<file path="src/rtl/button_pkg.sv">
// Shared constants and types for the pushbutton conditioning path.
// Bit indices match the parameter selector's up/down/next/set inputs.
package button_pkg;

    localparam int NUM_BTN   = 4;
    localparam int BTN_UP    = 0;
    localparam int BTN_DOWN  = 1;
    localparam int BTN_NEXT  = 2;
    localparam int BTN_SET   = 3;

    // 10 ms debounce, 0.5 s hold-off and 0.1 s repeat period at 65 MHz.
    localparam int DEF_DEBOUNCE_CYCLES = 650000;
    localparam int DEF_HOLD_CYCLES     = 32500000;
    localparam int DEF_REPEAT_CYCLES   = 6500000;

    typedef enum logic [1:0] {
        RELEASED        = 2'd0,
        PRESS_PENDING   = 2'd1,
        HELD            = 2'd2,
        RELEASE_PENDING = 2'd3
    } chan_state_e;

    function automatic logic is_down(chan_state_e s);
        return (s == HELD) || (s == RELEASE_PENDING);
    endfunction

endpackage

</file>
<file path="src/rtl/button_conditioner_if.sv">
// Pushbutton pins in; debounced levels, edge/repeat strobes and channel FSM states out.
interface button_conditioner_if;

    logic [button_pkg::NUM_BTN-1:0]   btn_raw;
    logic [button_pkg::NUM_BTN-1:0]   btn_level;
    logic [button_pkg::NUM_BTN-1:0]   btn_press;
    logic [button_pkg::NUM_BTN-1:0]   btn_release;
    logic [button_pkg::NUM_BTN-1:0]   btn_repeat;
    logic [2*button_pkg::NUM_BTN-1:0] dbg_state;

    // No valid/ready pair here: btn_raw is level-sampled every clock, btn_level is a level,
    // and press/release/repeat are single-cycle strobes the consumer must take when they
    // appear (there is no back-pressure). dbg_state packs one chan_state_e per button.
    modport master (
        output btn_raw,
        input  btn_level, btn_press, btn_release, btn_repeat, dbg_state
    );

    modport slave (
        input  btn_raw,
        output btn_level, btn_press, btn_release, btn_repeat, dbg_state
    );

endinterface

</file>
<file path="src/rtl/debounce_channel.sv">
// One pushbutton: two-flop synchroniser, debounce FSM, registered edge strobes
// and a hold-to-repeat timer.
module debounce_channel
    import button_pkg::*;
#(
    parameter int DEBOUNCE_CYCLES = DEF_DEBOUNCE_CYCLES,
    parameter int HOLD_CYCLES     = DEF_HOLD_CYCLES,
    parameter int REPEAT_CYCLES   = DEF_REPEAT_CYCLES
) (
    input  logic        clk_65mhz,
    input  logic        rst,
    input  logic        raw_i,
    output logic        level_o,
    output logic        press_o,
    output logic        release_o,
    output logic        repeat_o,
    output chan_state_e state_o
);

    localparam int DEB_W  = $clog2(DEBOUNCE_CYCLES) + 1;
    localparam int HOLD_W = $clog2(HOLD_CYCLES) + 1;
    localparam int REP_W  = $clog2(REPEAT_CYCLES) + 1;

    localparam logic [DEB_W-1:0]  DEB_MAX   = DEB_W'(DEBOUNCE_CYCLES);
    localparam logic [HOLD_W-1:0] HOLD_MAX  = HOLD_W'(HOLD_CYCLES);
    localparam logic [HOLD_W-1:0] HOLD_LAST = HOLD_W'(HOLD_CYCLES - 1);
    localparam logic [REP_W-1:0]  REP_LAST  = REP_W'(REPEAT_CYCLES - 1);

    logic              s1_q, s2_q;
    chan_state_e       state_q, state_d;
    logic [DEB_W-1:0]  deb_cnt_q, deb_cnt_d;
    logic [HOLD_W-1:0] hold_cnt_q, hold_cnt_d;
    logic [REP_W-1:0]  rep_cnt_q, rep_cnt_d;
    logic              level_q, level_d;
    logic              press_q, press_d;
    logic              release_q, release_d;
    logic              repeat_q, repeat_d;
    logic              differs, deb_done, stay_down;

    always_ff @(posedge clk_65mhz) begin
        if (rst) begin
            s1_q <= 1'b0;
            s2_q <= 1'b0;
        end else begin
            s1_q <= raw_i;
            s2_q <= s1_q;
        end
    end

    // The count must already hold DEBOUNCE_CYCLES and the input still differ to toggle.
    assign differs  = (s2_q != level_q);
    assign deb_done = differs && (deb_cnt_q == DEB_MAX);

    always_ff @(posedge clk_65mhz) begin
        if (rst) begin
            state_q <= RELEASED;
        end else begin
            state_q <= state_d;
        end
    end

    always_comb begin
        state_d = state_q;
        unique case (state_q)
            RELEASED:        if (s2_q) state_d = PRESS_PENDING;
            PRESS_PENDING:   if (!s2_q) state_d = RELEASED;
                             else if (deb_done) state_d = HELD;
            HELD:            if (!s2_q) state_d = RELEASE_PENDING;
            RELEASE_PENDING: if (s2_q) state_d = HELD;
                             else if (deb_done) state_d = RELEASED;
            default:         state_d = RELEASED;
        endcase
    end

    always_comb begin
        level_d    = is_down(state_d);
        press_d    = (state_q == PRESS_PENDING) && (state_d == HELD);
        release_d  = (state_q == RELEASE_PENDING) && (state_d == RELEASED);
        deb_cnt_d  = '0;
        hold_cnt_d = '0;
        rep_cnt_d  = '0;
        repeat_d   = 1'b0;
        stay_down  = level_q && level_d;

        if (differs && !deb_done) begin
            deb_cnt_d = (deb_cnt_q == DEB_MAX) ? deb_cnt_q : deb_cnt_q + DEB_W'(1);
        end

        // Only a cycle that starts and ends pressed may repeat, so no strobe collides with an edge.
        if (stay_down) begin
            hold_cnt_d = (hold_cnt_q == HOLD_MAX) ? hold_cnt_q : hold_cnt_q + HOLD_W'(1);
            if (hold_cnt_q == HOLD_LAST) begin
                repeat_d = 1'b1;
            end
            if (hold_cnt_q == HOLD_MAX) begin
                rep_cnt_d = (rep_cnt_q == REP_LAST) ? '0 : rep_cnt_q + REP_W'(1);
                if (rep_cnt_q == REP_LAST) begin
                    repeat_d = 1'b1;
                end
            end
        end
    end

    always_ff @(posedge clk_65mhz) begin
        if (rst) begin
            deb_cnt_q  <= '0;
            hold_cnt_q <= '0;
            rep_cnt_q  <= '0;
            level_q    <= 1'b0;
            press_q    <= 1'b0;
            release_q  <= 1'b0;
            repeat_q   <= 1'b0;
        end else begin
            deb_cnt_q  <= deb_cnt_d;
            hold_cnt_q <= hold_cnt_d;
            rep_cnt_q  <= rep_cnt_d;
            level_q    <= level_d;
            press_q    <= press_d;
            release_q  <= release_d;
            repeat_q   <= repeat_d;
        end
    end

    assign level_o   = level_q;
    assign press_o   = press_q;
    assign release_o = release_q;
    assign repeat_o  = repeat_q;
    assign state_o   = state_q;

endmodule

</file>
<file path="src/rtl/button_conditioner.sv">
// Four independent conditioning channels for the up/down/next/set pushbuttons.
// Priority between simultaneous buttons is left to the downstream selector.
module button_conditioner
    import button_pkg::*;
#(
    parameter int DEBOUNCE_CYCLES = DEF_DEBOUNCE_CYCLES,
    parameter int HOLD_CYCLES     = DEF_HOLD_CYCLES,
    parameter int REPEAT_CYCLES   = DEF_REPEAT_CYCLES
) (
    input  logic                clk_65mhz,
    input  logic                rst,
    button_conditioner_if.slave btn_if
);

    logic        level_w   [NUM_BTN];
    logic        press_w   [NUM_BTN];
    logic        release_w [NUM_BTN];
    logic        repeat_w  [NUM_BTN];
    chan_state_e state_w   [NUM_BTN];

    logic [NUM_BTN-1:0]   level_vec, press_vec, release_vec, repeat_vec;
    logic [2*NUM_BTN-1:0] state_vec;

    for (genvar g = 0; g < NUM_BTN; g++) begin : g_chan
        debounce_channel #(
            .DEBOUNCE_CYCLES (DEBOUNCE_CYCLES),
            .HOLD_CYCLES     (HOLD_CYCLES),
            .REPEAT_CYCLES   (REPEAT_CYCLES)
        ) u_chan (
            .clk_65mhz (clk_65mhz),
            .rst       (rst),
            .raw_i     (btn_if.btn_raw[g]),
            .level_o   (level_w[g]),
            .press_o   (press_w[g]),
            .release_o (release_w[g]),
            .repeat_o  (repeat_w[g]),
            .state_o   (state_w[g])
        );
    end

    always_comb begin
        level_vec   = '0;
        press_vec   = '0;
        release_vec = '0;
        repeat_vec  = '0;
        state_vec   = '0;
        for (int i = 0; i < NUM_BTN; i++) begin
            level_vec[i]         = level_w[i];
            press_vec[i]         = press_w[i];
            release_vec[i]       = release_w[i];
            repeat_vec[i]        = repeat_w[i];
            state_vec[2*i +: 2]  = state_w[i];
        end
    end

    assign btn_if.btn_level   = level_vec;
    assign btn_if.btn_press   = press_vec;
    assign btn_if.btn_release = release_vec;
    assign btn_if.btn_repeat  = repeat_vec;
    assign btn_if.dbg_state   = state_vec;

endmodule

</file>
<file path="src/flat_wrapper.sv">
// flat-port wrapper written by rule: the top's interface ports become plain ports
module button_conditioner_flat import button_pkg::*;
#(
    parameter int DEBOUNCE_CYCLES = DEF_DEBOUNCE_CYCLES,
    parameter int HOLD_CYCLES     = DEF_HOLD_CYCLES,
    parameter int REPEAT_CYCLES   = DEF_REPEAT_CYCLES
)
  (clk_65mhz, rst, btn_if_btn_raw, btn_if_btn_level, btn_if_btn_press, btn_if_btn_release, btn_if_btn_repeat, btn_if_dbg_state);
  button_conditioner_if btn_if_i ();
  input  logic clk_65mhz;
  input  logic rst;
  input wire logic [$bits(btn_if_i.btn_raw)-1:0] btn_if_btn_raw;
  output wire logic [$bits(btn_if_i.btn_level)-1:0] btn_if_btn_level;
  output wire logic [$bits(btn_if_i.btn_press)-1:0] btn_if_btn_press;
  output wire logic [$bits(btn_if_i.btn_release)-1:0] btn_if_btn_release;
  output wire logic [$bits(btn_if_i.btn_repeat)-1:0] btn_if_btn_repeat;
  output wire logic [$bits(btn_if_i.dbg_state)-1:0] btn_if_dbg_state;
  assign btn_if_i.btn_raw = btn_if_btn_raw;
  assign btn_if_btn_level = btn_if_i.btn_level;
  assign btn_if_btn_press = btn_if_i.btn_press;
  assign btn_if_btn_release = btn_if_i.btn_release;
  assign btn_if_btn_repeat = btn_if_i.btn_repeat;
  assign btn_if_dbg_state = btn_if_i.dbg_state;
  button_conditioner #(.DEBOUNCE_CYCLES(DEBOUNCE_CYCLES), .HOLD_CYCLES(HOLD_CYCLES), .REPEAT_CYCLES(REPEAT_CYCLES)) u_core (.clk_65mhz(clk_65mhz), .rst(rst), .btn_if(btn_if_i));
endmodule
</file>
<file path="config.mk">
export PLATFORM = ihp-sg13g2
export DESIGN_NAME = button_conditioner_flat
export DESIGN_NICKNAME = d
export VERILOG_FILES = /design/src/rtl/button_pkg.sv /design/src/rtl/button_conditioner_if.sv /design/src/rtl/debounce_channel.sv /design/src/rtl/button_conditioner.sv /design/src/flat_wrapper.sv
export SDC_FILE = /design/constraint.sdc
export NUM_CORES = 1
export LEC_CHECK = 0
export BUFFER_PORTS_ARGS = -buffer_cell sg13g2_buf_2
export CORE_ASPECT_RATIO = 2
export CORE_MARGIN = 30
export CORE_UTILIZATION = 42
export DETAILED_ROUTE_END_ITERATION = 8
export HOLD_SLACK_MARGIN = 0.08
export SLEW_MARGIN = 25
export SYNTH_ARGS = -nofsm -noshare
export SYNTH_HDL_FRONTEND = slang
export SYNTH_SLANG_ARGS = --single-unit
</file>
<file path="constraint.sdc">
create_clock -name clk_65mhz -period 1.2 [get_ports clk_65mhz]
set_input_delay 0.12 -clock clk_65mhz [delete_from_list [all_inputs] [get_ports clk_65mhz]]
set_output_delay 0.12 -clock clk_65mhz [all_outputs]
set_load 0.01 [all_outputs]
</file>
==> results of run 1 <==
## power breakdown
group          internal [mW]  switching [mW]
clock                   5.94            3.01
combinational         0.0447           0.158
sequential              14.1         0.00831
total                   20.1            3.18
## worst max-delay path: cells and delay by family (launching register included)
| family | cells | cell delay (ns) |
|---|---|---|
| simple gates | 5 | 0.62 |
| buf+inv | 4 | 0.43 |
| flops | 1 | 0.18 |
## flip-flops by register name, summed over array words and instances (netlist names)
register / cells
u_core.g_chan.u_chan.deb_cnt_q: 84
u_core.g_chan.u_chan.hold_cnt_q: 104
u_core.g_chan.u_chan.press_o: 4
u_core.g_chan.u_chan.release_o: 4
u_core.g_chan.u_chan.rep_cnt_q: 96
u_core.g_chan.u_chan.repeat_o: 4
u_core.g_chan.u_chan.s1_q: 4
u_core.g_chan.u_chan.s2_q: 4
u_core.g_chan.u_chan.state_o: 8
## placed cells by master (no fill, tap or decap), types with 44 or more instances in the layout
cell	Yosys	routed
xnor2_1	96	96
nor2_1	313	148
nor2_2	3	168
dfrbpq_1	312	275
buf_1	67	338
xor2_1	173	173
nand3_1	98	98
buf_8	11	44
nand4_1	104	104
tiehi	1	312
buf_16	0	59
nand2_1	103	78
buf_2	37	99
## worst max path at each step
| stage | cells past startpoint | startpoint | to |
|---|---|---|---|
| 2_1_floorplan | 8 | u_core.g_chan[0].u_chan.hold_cnt_q[16] | u_core.g_chan[0].u_chan.rep_cnt_q[15] |
| 3_3_place_gp | 8 | u_core.g_chan[1].u_chan.hold_cnt_q[3] | u_core.g_chan[1].u_chan.rep_cnt_q[1] |
| 3_5_place_dp | 8 | u_core.g_chan[1].u_chan.hold_cnt_q[3] | u_core.g_chan[1].u_chan.rep_cnt_q[2] |
| 4_1_cts | 8 | u_core.g_chan[3].u_chan.deb_cnt_q[1] | u_core.g_chan[3].u_chan.rep_cnt_q[22] |
| 5_1_grt | 9 | u_core.g_chan[1].u_chan.hold_cnt_q[3] | u_core.g_chan[1].u_chan.rep_cnt_q[22] |
| 6_report | 9 | u_core.g_chan[1].u_chan.hold_cnt_q[3] | u_core.g_chan[1].u_chan.rep_cnt_q[21] |
## layout make-up
cell class              instances  area (µm²)
tie cells                     312        2264
repair buffers                516        5213
inverters                      32       174.2
fillers                      3560       29140
multi-input cells            1140       12870
flip-flops and latches        312       15350
clock buffers                  49        2223
## per-stage QoR
stage / instances / util
2_1_floorplan: 1923 / -
3_3_place_gp: 2227 / 0.4910
3_5_place_dp: 2227 / 0.4910
4_1_cts: 2322 / 0.5467
5_1_grt: 2361 / 0.5666
6_report: 2361 / 0.5666
## layer usage
metal | GRT usage | routed length (µm) | vias to the layer above
Metal2 | 0.1823 | 31760 | 5223
Metal3 | 0.06694 | 14190 | 226
Metal5 | 0 | 1 | -
Metal4 | 0.001355 | 1284 | 2
Metal1 | - | - | 6799
## repair_timing
item	CTS	global route
pin swaps	154	140
hold buffers	4	0
resized for setup	199	198
endpoints found under the hold margin	4	0
setup endpoints to repair	230	291
setup buffers	63	54
cloned	0	0
## cell families after synthesis
group | after synthesis | share of synthesized area
AND/OR/NAND/NOR | 851 | 0.2685
flip-flops | 312 | 0.5371
XOR/XNOR | 269 | 0.1372
buffers and inverters | 159 | 0.05024
AO/OA/AOI/OAI | 19 | 0.006057
multiplexers | 1 | 0.0006376
other | 1 | 0.0002550
==> impl_results.md, run 1 <==
- CTS Buf Count: 48
- Horiz. Die Dim: 244.1 µm
- Outcome: finished with violations
- Avg Inst Size Synth: 17.65 µm²
- Count leader, synth: nor2_1
- Setup violators final: 179
- Cell Pwr Density: 611.1 nW/µm²
- R2R setup slack: -0.17 ns
- Yosys warnings: 1
- Reg2reg end: u_core.g_chan[1].u_chan.rep_cnt_q[21]
- Hold endpoint: u_core.g_chan[2].u_chan.s1_q
- Post-DP Area: 33010 µm²
- Via count: 12250
- Slew Viols, Final: 0
- Slowest CP cell: dfrbpq_2
- GRT overflow: 0
- WL/cell: 20.01 µm
- First-pass GRT wire length: 75840 µm
- Share of the clock period used by the worst path: 1.138
- Hold_ws: 0.2100 ns
- CORE AREA: 67230 µm²
- Remaining routing DRC violations: 0
- Starting Density: 0.4233
- Most frequent cells after synthesis: 313 x nor2_1, 312 x dfrbpq_1, 173 x xor2_1
- Hold depth: 3
- Register area share after synthesis: 0.5371
- Hold WC Path Type: in -> reg
- Distinct cells, synth: 30
- Ys flop type: dfrbpq_1
- Clock Path Buffers: 3
- Via-to-Cell Ratio: 5.188
- Failing checks: setup timing
- Die Ht: 428.1 µm
- Worst Path Max Fanout: 7
- Worst vdd ir: 0.01169 V
- Fin crit period: 1.365 ns
- Worst-path clk slew: 0.02 ns
- Port bufs: 29
- Setup TNS: -10.76 ns
- Routability cong.: 0.4778
- Routed WL: 47230 µm
- Worst setup path class: reg -> reg
- Worst-Margin Slew: 0.2835 ns
- Largest net degree at the start of global routing: 9
- Hold Startpoint: rst
- Post-route cell area: 38100 µm²
- Vias in the first global route: 12160
- Critical path startpoint category: flop
- Leak: 2037 nW
- Unrepaired setup endpoints after global routing: true
- Synth Instances: 1612
- Tapcells: 0
- Reg2Reg Depth: 9
- CP arrival: 1.51 ns
- ANT cells: 0
- Clock Skews: 0.01067 ns
- Syn Std Cell Area: 28460 µm²
- Fmax: 732.4 MHz
- Critical-path cell list: buf_2 -> nor4_2 -> nand3_1 -> buf_2 -> nor4_2 -> nand4_1 -> buf_4 -> buf_16 -> nor2_2
- Critical Path Sink Type: flop
- Routed Antenna Nets: 0
- Clock Sinks: 312
- Setup WS pre-CTS: -0.2935 ns
- Worst slew margin: 0.8869
- Iter 0 DRT Violations: 539
- Row Count: 97
- Max-fanout violation count: 0
- GRT Util Overall: 0.05974
- Post-synth top area share: 0.5371
- H-tree Lvls: 3
- First drt pass iteration count: 4
- Critical Path RT: 1.35 ns
- Top cells by area, synth: dfrbpq_1 54%, xor2_1 8.8%, nor2_1 8.0%
- Worst-Skew Late Latency: 0.27 ns
- Critical path's largest stage delay: 0.18 ns
- Layout Nets: 2368
- Antenna violations before repair: 0
- I/O pin total: 30
- Hold Vio Cnt, Final: 0
- CTS tree: done
- Area growth from synthesis to layout: 33.86%
- HPWL Detailed: 34610 µm
- Cell taking the most area after synthesis: dfrbpq_1
- Max Cap Viol: 0
- CTS root buffer: buf_16
- Reg-to-Reg Start: u_core.g_chan[1].u_chan.hold_cnt_q[3]
- Register bit total from synthesis: 312
- Full die area: 104500 µm²
- Total power: 23.28 mW
- Setup WS post-layout: -0.1654 ns
- Share of post-route cells with drive strength above 1: 0.2173
No activity file was read; power rests on OpenSTA's default activity.
==> run 2: changes to the inputs <==
PLACE_DENSITY = 0.62   (was default)
==> impl_results.md, run 2 (synthesis results as in run 1) <==
- Setup violators final: 145 (-19%)
- Cell family with most CP delay: simple AND/OR/NAND/NOR gates
- Vias in the first global route: 12230 (+0.53%)
- Top flop regs: u_core.g_chan.u_chan.hold_cnt_q x104, u_core.g_chan.u_chan.rep_cnt_q x96, u_core.g_chan.u_chan.deb_cnt_q x84
- CORE AREA: 67230 µm² (unchanged)
- CTS Buf Count: 48 (unchanged)
- Worst-Skew Late Latency: 0.27 ns (about the same)
- H-tree Lvls: 3 (unchanged)
- Hold WC Path Type: in -> reg
- Leak: 2014 nW (-1.1%)
- Most frequent cells in the layout: 351 x buf_1, 312 x tiehi, 281 x dfrbpq_1, 173 x xor2_1, 161 x nor2_2
- Number of placed instances, taps included: 2268 (+1.8%)
- CTS root buffer: buf_16
- Fin crit period: 1.311 ns (-0.05444 ns)
- Total power: 23.32 mW (+0.18%)
- Area growth from synthesis to layout: 35.34%
- Critical Path RT: 1.35 ns (about the same)
- Worst Path Max Fanout: 8 (+1)
- Number of buffers and inverters on the critical path: 3 (-1)
- Worst-Margin Slew: 0.2748 ns (-0.008665 ns)
- Critical Path Sink Type: flop
- Fmax: 762.8 MHz (+4.2%)
- Critical path startpoint category: flop
- Outcome: finished with violations
- Layout Nets: 2392 (+1.0%)
- Slew Viols, Final: 0 (unchanged)
- Die Ht: 428.1 µm (unchanged)
- Worst slew margin: 0.8904 (+0.003455)
- Row Count: 97 (unchanged)
- Commonest non-fill, non-tap cell in the layout: buf_1
- Tapcells: 0 (unchanged)
- Via-to-Cell Ratio: 5.165 (-0.46%)
- Routability cong.: 0.4771 (-0.15%)
- Worst-path clk slew: 0.02 ns (about the same)
- Routed Antenna Nets: 0 (unchanged)
- Horiz. Die Dim: 244.1 µm (unchanged)
- Setup WS pre-CTS: -0.3454 ns (-0.05185 ns)
- Clock Sinks: 312 (unchanged)
- GRT Util Overall: 0.05994 (+0.0002023)
- Port bufs: 29 (unchanged)
- Full die area: 104500 µm² (unchanged)
- Setup WS post-layout: -0.1110 ns (+0.05444 ns)
- ANT cells: 0 (unchanged)
- Largest net degree at the start of global routing: 9 (unchanged)
- First-pass GRT wire length: 75870 µm (about the same)
- First drt pass iteration count: 5 (+1)
- Setup TNS: -8.598 ns (+2.165 ns)
- Post-Layout Cell Count: 2385 (+1.0%)
- Failing checks: setup timing
- Worst vdd ir: 0.009313 V (-20%)
- Worst setup path class: reg -> reg
- HPWL Detailed: 35160 µm (+1.6%)
- Critical-path cell list: nor4_1 -> buf_2 -> nand2_1 -> nor4_2 -> nand4_1 -> buf_2 -> buf_8 -> nor2_1
- Antenna violations before repair: 0 (unchanged)
- Most flop-heavy register: u_core.g_chan.u_chan.hold_cnt_q
- Most used cell, CP: buf_2
- Unrepaired setup endpoints after global routing: true
- Share of the clock period used by the worst path: 1.092 (-0.04537)
- Clock Skews: 0.007522 ns (-0.003152 ns)
- Starting Density: 0.4233 (unchanged)
- Via count: 12320 (+0.56%)
- Hold_ws: 0.1788 ns (-0.03120 ns)
- Remaining routing DRC violations: 0 (unchanged)
- Share of post-route cells with drive strength above 1: 0.2126 (-0.004702)
- GRT overflow: 0 (unchanged)
- Clock Path Buffers: 3 (unchanged)
- Critical path's largest stage delay: 0.18 ns (about the same)
- Max reg flops: 104 (unchanged)
- CP arrival: 1.46 ns (-0.05 ns)
- Hold Vio Cnt, Final: 0 (unchanged)
- Max Cap Viol: 0 (unchanged)
- Fillers: 3572 (+0.34%)
- Max-fanout violation count: 0 (unchanged)
- I/O pin total: 30 (unchanged)
- Cell Pwr Density: 605.6 nW/µm² (-0.91%)
- WL/cell: 19.99 µm (about the same)
- Iter 0 DRT Violations: 569 (+5.6%)
- Slowest CP cell: dfrbpq_1
- Routed WL: 47670 µm (+0.92%)
- CTS tree: done
==> run 2: cell count changes in the layout (fill, tap and decap cells not counted), sizes merged <==
cell,delta
buf,+22
dlygate4sd3,+2
==> run 2: power by group <==
part,internal [mW],switching [mW]
sequential,14.1,0.00877
combinational,0.0569,0.159
clock,5.94,3.04
total,20.1,3.21
==> run 2: per-stage QoR <==
step,cell area [µm²],util
3_3_place_gp,33420,0.4970
2_1_floorplan,30720,-
6_report,38520,0.5729
3_5_place_dp,33420,0.4971
4_1_cts,37170,0.5529
5_1_grt,38520,0.5729
==> run 2: worst paths after layout <==
kind	depth (start not counted)	slack, ns	start	to
worst max-delay path	8	-0.11	u_core.g_chan[0].u_chan.hold_cnt_q[1]	u_core.g_chan[0].u_chan.rep_cnt_q[22]
worst min-delay path	4	0.18	rst	u_core.g_chan[3].u_chan.state_o[0]
worst max register to register	8	-0.11	u_core.g_chan[0].u_chan.hold_cnt_q[1]	u_core.g_chan[0].u_chan.rep_cnt_q[22]
worst min register to register	1	0.26	u_core.g_chan[3].u_chan.s1_q	u_core.g_chan[3].u_chan.s2_q
==> run 2: timing repair <==
action / CTS / global route
pin swaps: 177 / 108
endpoints found under the hold margin: 5 / 0
hold buffers: 6 / 0
resized for setup: 207 / 186
endpoints found under the setup margin: 262 / 301
setup buffers: 35 / 29
==> run 2: worst min-delay path, stage by stage <==
cell and delay [ns]:
buf_2 0.08, buf_8 0.09, nor2_1 0.05, and2_1 0.07
==> run 2: area by class of cell <==
cell class / instances / area [µm²] / area share
tie cells: 312 / 2264 / 0.05879
flip-flops and latches: 312 / 15340 / 0.3983
inverters: 32 / 174.2 / 0.004522
clock buffers: 49 / 2223 / 0.05771
multi-input cells: 1140 / 12820 / 0.3327
repair buffers: 540 / 5699 / 0.1480
==> run 2: routing by layer <==
layer   wire (µm)  global-route usage  share of wire
Metal3      14600             0.06800           0.31
Metal2      31500              0.1814           0.66
Metal4       1562            0.001807          0.033
Metal5          0                   0              0
==> run 3: changes to the inputs <==
CORE_MARGIN = 25   (was 30)
CORE_UTILIZATION = 56   (was 42)
PLACE_DENSITY = 0.77   (was 0.62)
==> impl_results.md, run 3 (synthesis results as in run 1) <==
- Critical Path Sink Type: flop
- Fmax: 686.5 MHz (-10%)
- Worst-Margin Slew: 0.2623 ns (-0.01248 ns)
- Clock Path Buffers: 3 (unchanged)
- Setup WS post-layout: -0.2567 ns (-0.1457 ns)
- Iter 0 DRT Violations: 728 (+28%)
- Largest net degree at the start of global routing: 9 (unchanged)
- GRT Util Overall: 0.08121 (+0.02127)
- CTS Buf Count: 48 (unchanged)
- Slew Viols, Final: 0 (unchanged)
- Critical Path RT: 1.35 ns (about the same)
- GRT overflow: 0 (unchanged)
- Full die area: 77230 µm² (-26%)
- Setup violators final: 196 (+35%)
- ANT cells: 0 (unchanged)
- Critical path startpoint category: flop
- WL Metal3: 15120 µm (+3.6%)
- Max Cap Viol: 0 (unchanged)
- Number of buffers and inverters on the critical path: 3 (unchanged)
- Starting Density: 0.5709 (+0.1476)
- Worst vdd ir: 0.01280 V (+37%)
- Tapcells: 0 (unchanged)
- WL/cell: 21.50 µm (+7.6%)
- Slowest CP cell: nand4_1
- Critical path's largest stage delay: 0.23 ns (+0.05 ns)
- Critical-path cell list: and4_1 -> nand4_1 -> buf_2 -> nor4_2 -> nand4_1 -> buf_2 -> buf_8 -> nor2_2
- I/O pin total: 30 (unchanged)
- Commonest non-fill, non-tap cell in the layout: buf_1
- Post-Layout Cell Count: 2410 (+1.0%)
- CP arrival: 1.60 ns (+0.14 ns)
- Vias in the first global route: 12320 (+0.78%)
- Worst setup path class: reg -> reg
- Worst slew margin: 0.8954 (+0.004980)
- Routed WL: 51820 µm (+8.7%)
- Share of the clock period used by the worst path: 1.214 (+0.1214)
- Setup WS pre-CTS: -0.2331 ns (+0.1123 ns)
- Via count: 13270 (+7.7%)
- Leak: 1001 nW (-50%)
- Area growth from synthesis to layout: 35.77%
- CTS root buffer: buf_16
- Wire length on Metal2: 33710 µm (+7.0%)
- CTS tree: done
- Post-DP Area: 32950 µm² (-1.4%)
- Hold Vio Cnt, Final: 0 (unchanged)
- Fillers: 1803 (-50%)
- Worst-Skew Late Latency: 0.27 ns (about the same)
- Layout Nets: 2417 (+1.0%)
- Failing checks: setup timing
- Number of placed instances, taps included: 2222 (-2.0%)
- Cell Pwr Density: 602.5 nW/µm² (-0.50%)
- Metal4 WL: 2986 µm (+91%)
- Worst-path clk slew: 0.02 ns (about the same)
- Routability cong.: 0.4794 (+0.48%)
- Most frequent cells in the layout: 354 x buf_1, 312 x tiehi, 278 x dfrbpq_1, 173 x xor2_1, 168 x nor2_2
- Outcome: finished with violations
- Clock Sinks: 312 (unchanged)
- Remaining routing DRC violations: 0 (unchanged)
- Antenna violations before repair: 0 (unchanged)
- Clock Skews: 0.006705 ns (-0.0008173 ns)
- Top flop regs: u_core.g_chan.u_chan.hold_cnt_q x104, u_core.g_chan.u_chan.rep_cnt_q x96, u_core.g_chan.u_chan.deb_cnt_q x84
- Row Count: 83 (-14%)
- Post-route cell area: 38640 µm² (+0.32%)
- Max-fanout violation count: 0 (unchanged)
- Highest routed layer: Metal4
- Post-layout util: 0.7752 (+0.2023)
- H-tree Lvls: 3 (unchanged)
- Hold_ws: 0.1488 ns (-0.03006 ns)
- Total power: 23.28 mW (-0.18%)
- Routed Antenna Nets: 0 (unchanged)
- Die Ht: 368.8 µm (-14%)
- Via-to-Cell Ratio: 5.504 (+6.6%)
- HPWL Detailed: 33880 µm (-3.6%)
- CORE AREA: 49850 µm² (-26%)
- Worst Path Max Fanout: 8 (unchanged)
- First drt pass iteration count: 5 (unchanged)
- Horiz. Die Dim: 209.4 µm (-14%)
- Most flop-heavy register: u_core.g_chan.u_chan.hold_cnt_q
- Port bufs: 29 (unchanged)
- Cell family with most CP delay: simple AND/OR/NAND/NOR gates
- Setup TNS: -18.10 ns (-9.498 ns)
- First-pass GRT wire length: 77050 µm (+1.6%)
- Share of post-route cells with drive strength above 1: 0.2274 (+0.01481)
- Max reg flops: 104 (unchanged)
- Fin crit period: 1.457 ns (+0.1457 ns)
- Unrepaired setup endpoints after global routing: true
- Hold WC Path Type: in -> reg
run 3: path summary, 6_finish.rpt:
kind,from,to,slack (ns),cells past startpoint
max,u_core.g_chan[0].u_chan.hold_cnt_q[14],u_core.g_chan[0].u_chan.rep_cnt_q[4],-0.26,8
min,rst,u_core.g_chan[2].u_chan.s2_q,0.15,3
max reg2reg,u_core.g_chan[0].u_chan.hold_cnt_q[14],u_core.g_chan[0].u_chan.rep_cnt_q[4],-0.26,8
min reg2reg,u_core.g_chan[1].u_chan.s1_q,u_core.g_chan[1].u_chan.s2_q,0.26,1
run 3: repair_timing:
action	CTS	global route
setup buffers	70	76
endpoints found under the hold margin	4	0
pin swaps	130	194
gates resized for setup	169	280
setup endpoints to repair	230	292
hold buffers	4	0
run 3: tightest hold or removal path: cells and delay by family:
family	cells	cell delay, ns
buf+inv	2	0.21
simple gates	1	0.05
run 3: area by class of cell:
type                       count  area (µm²)  share of cell area
sequential                   312       15350              0.3972
multi-input combinational   1140       12860              0.3329
timing repair buffer         565        5768              0.1493
tie                          312        2264             0.05860
clock buffer                  49        2223             0.05752
inverter                      32       174.2            0.004508
run 3: layer usage:
metal / track usage / vias up
Metal5: 0 / -
Metal4: 0.005903 / 0
Metal3: 0.08497 / 461
Metal2: 0.2533 / 5904
Metal1: - / 6900
run 3: report_power, final:
part           internal [mW]  switching [mW]
Sequential              14.1         0.00739
Combinational         0.0489           0.165
Clock                   5.94            3.00
Total                   20.1            3.17
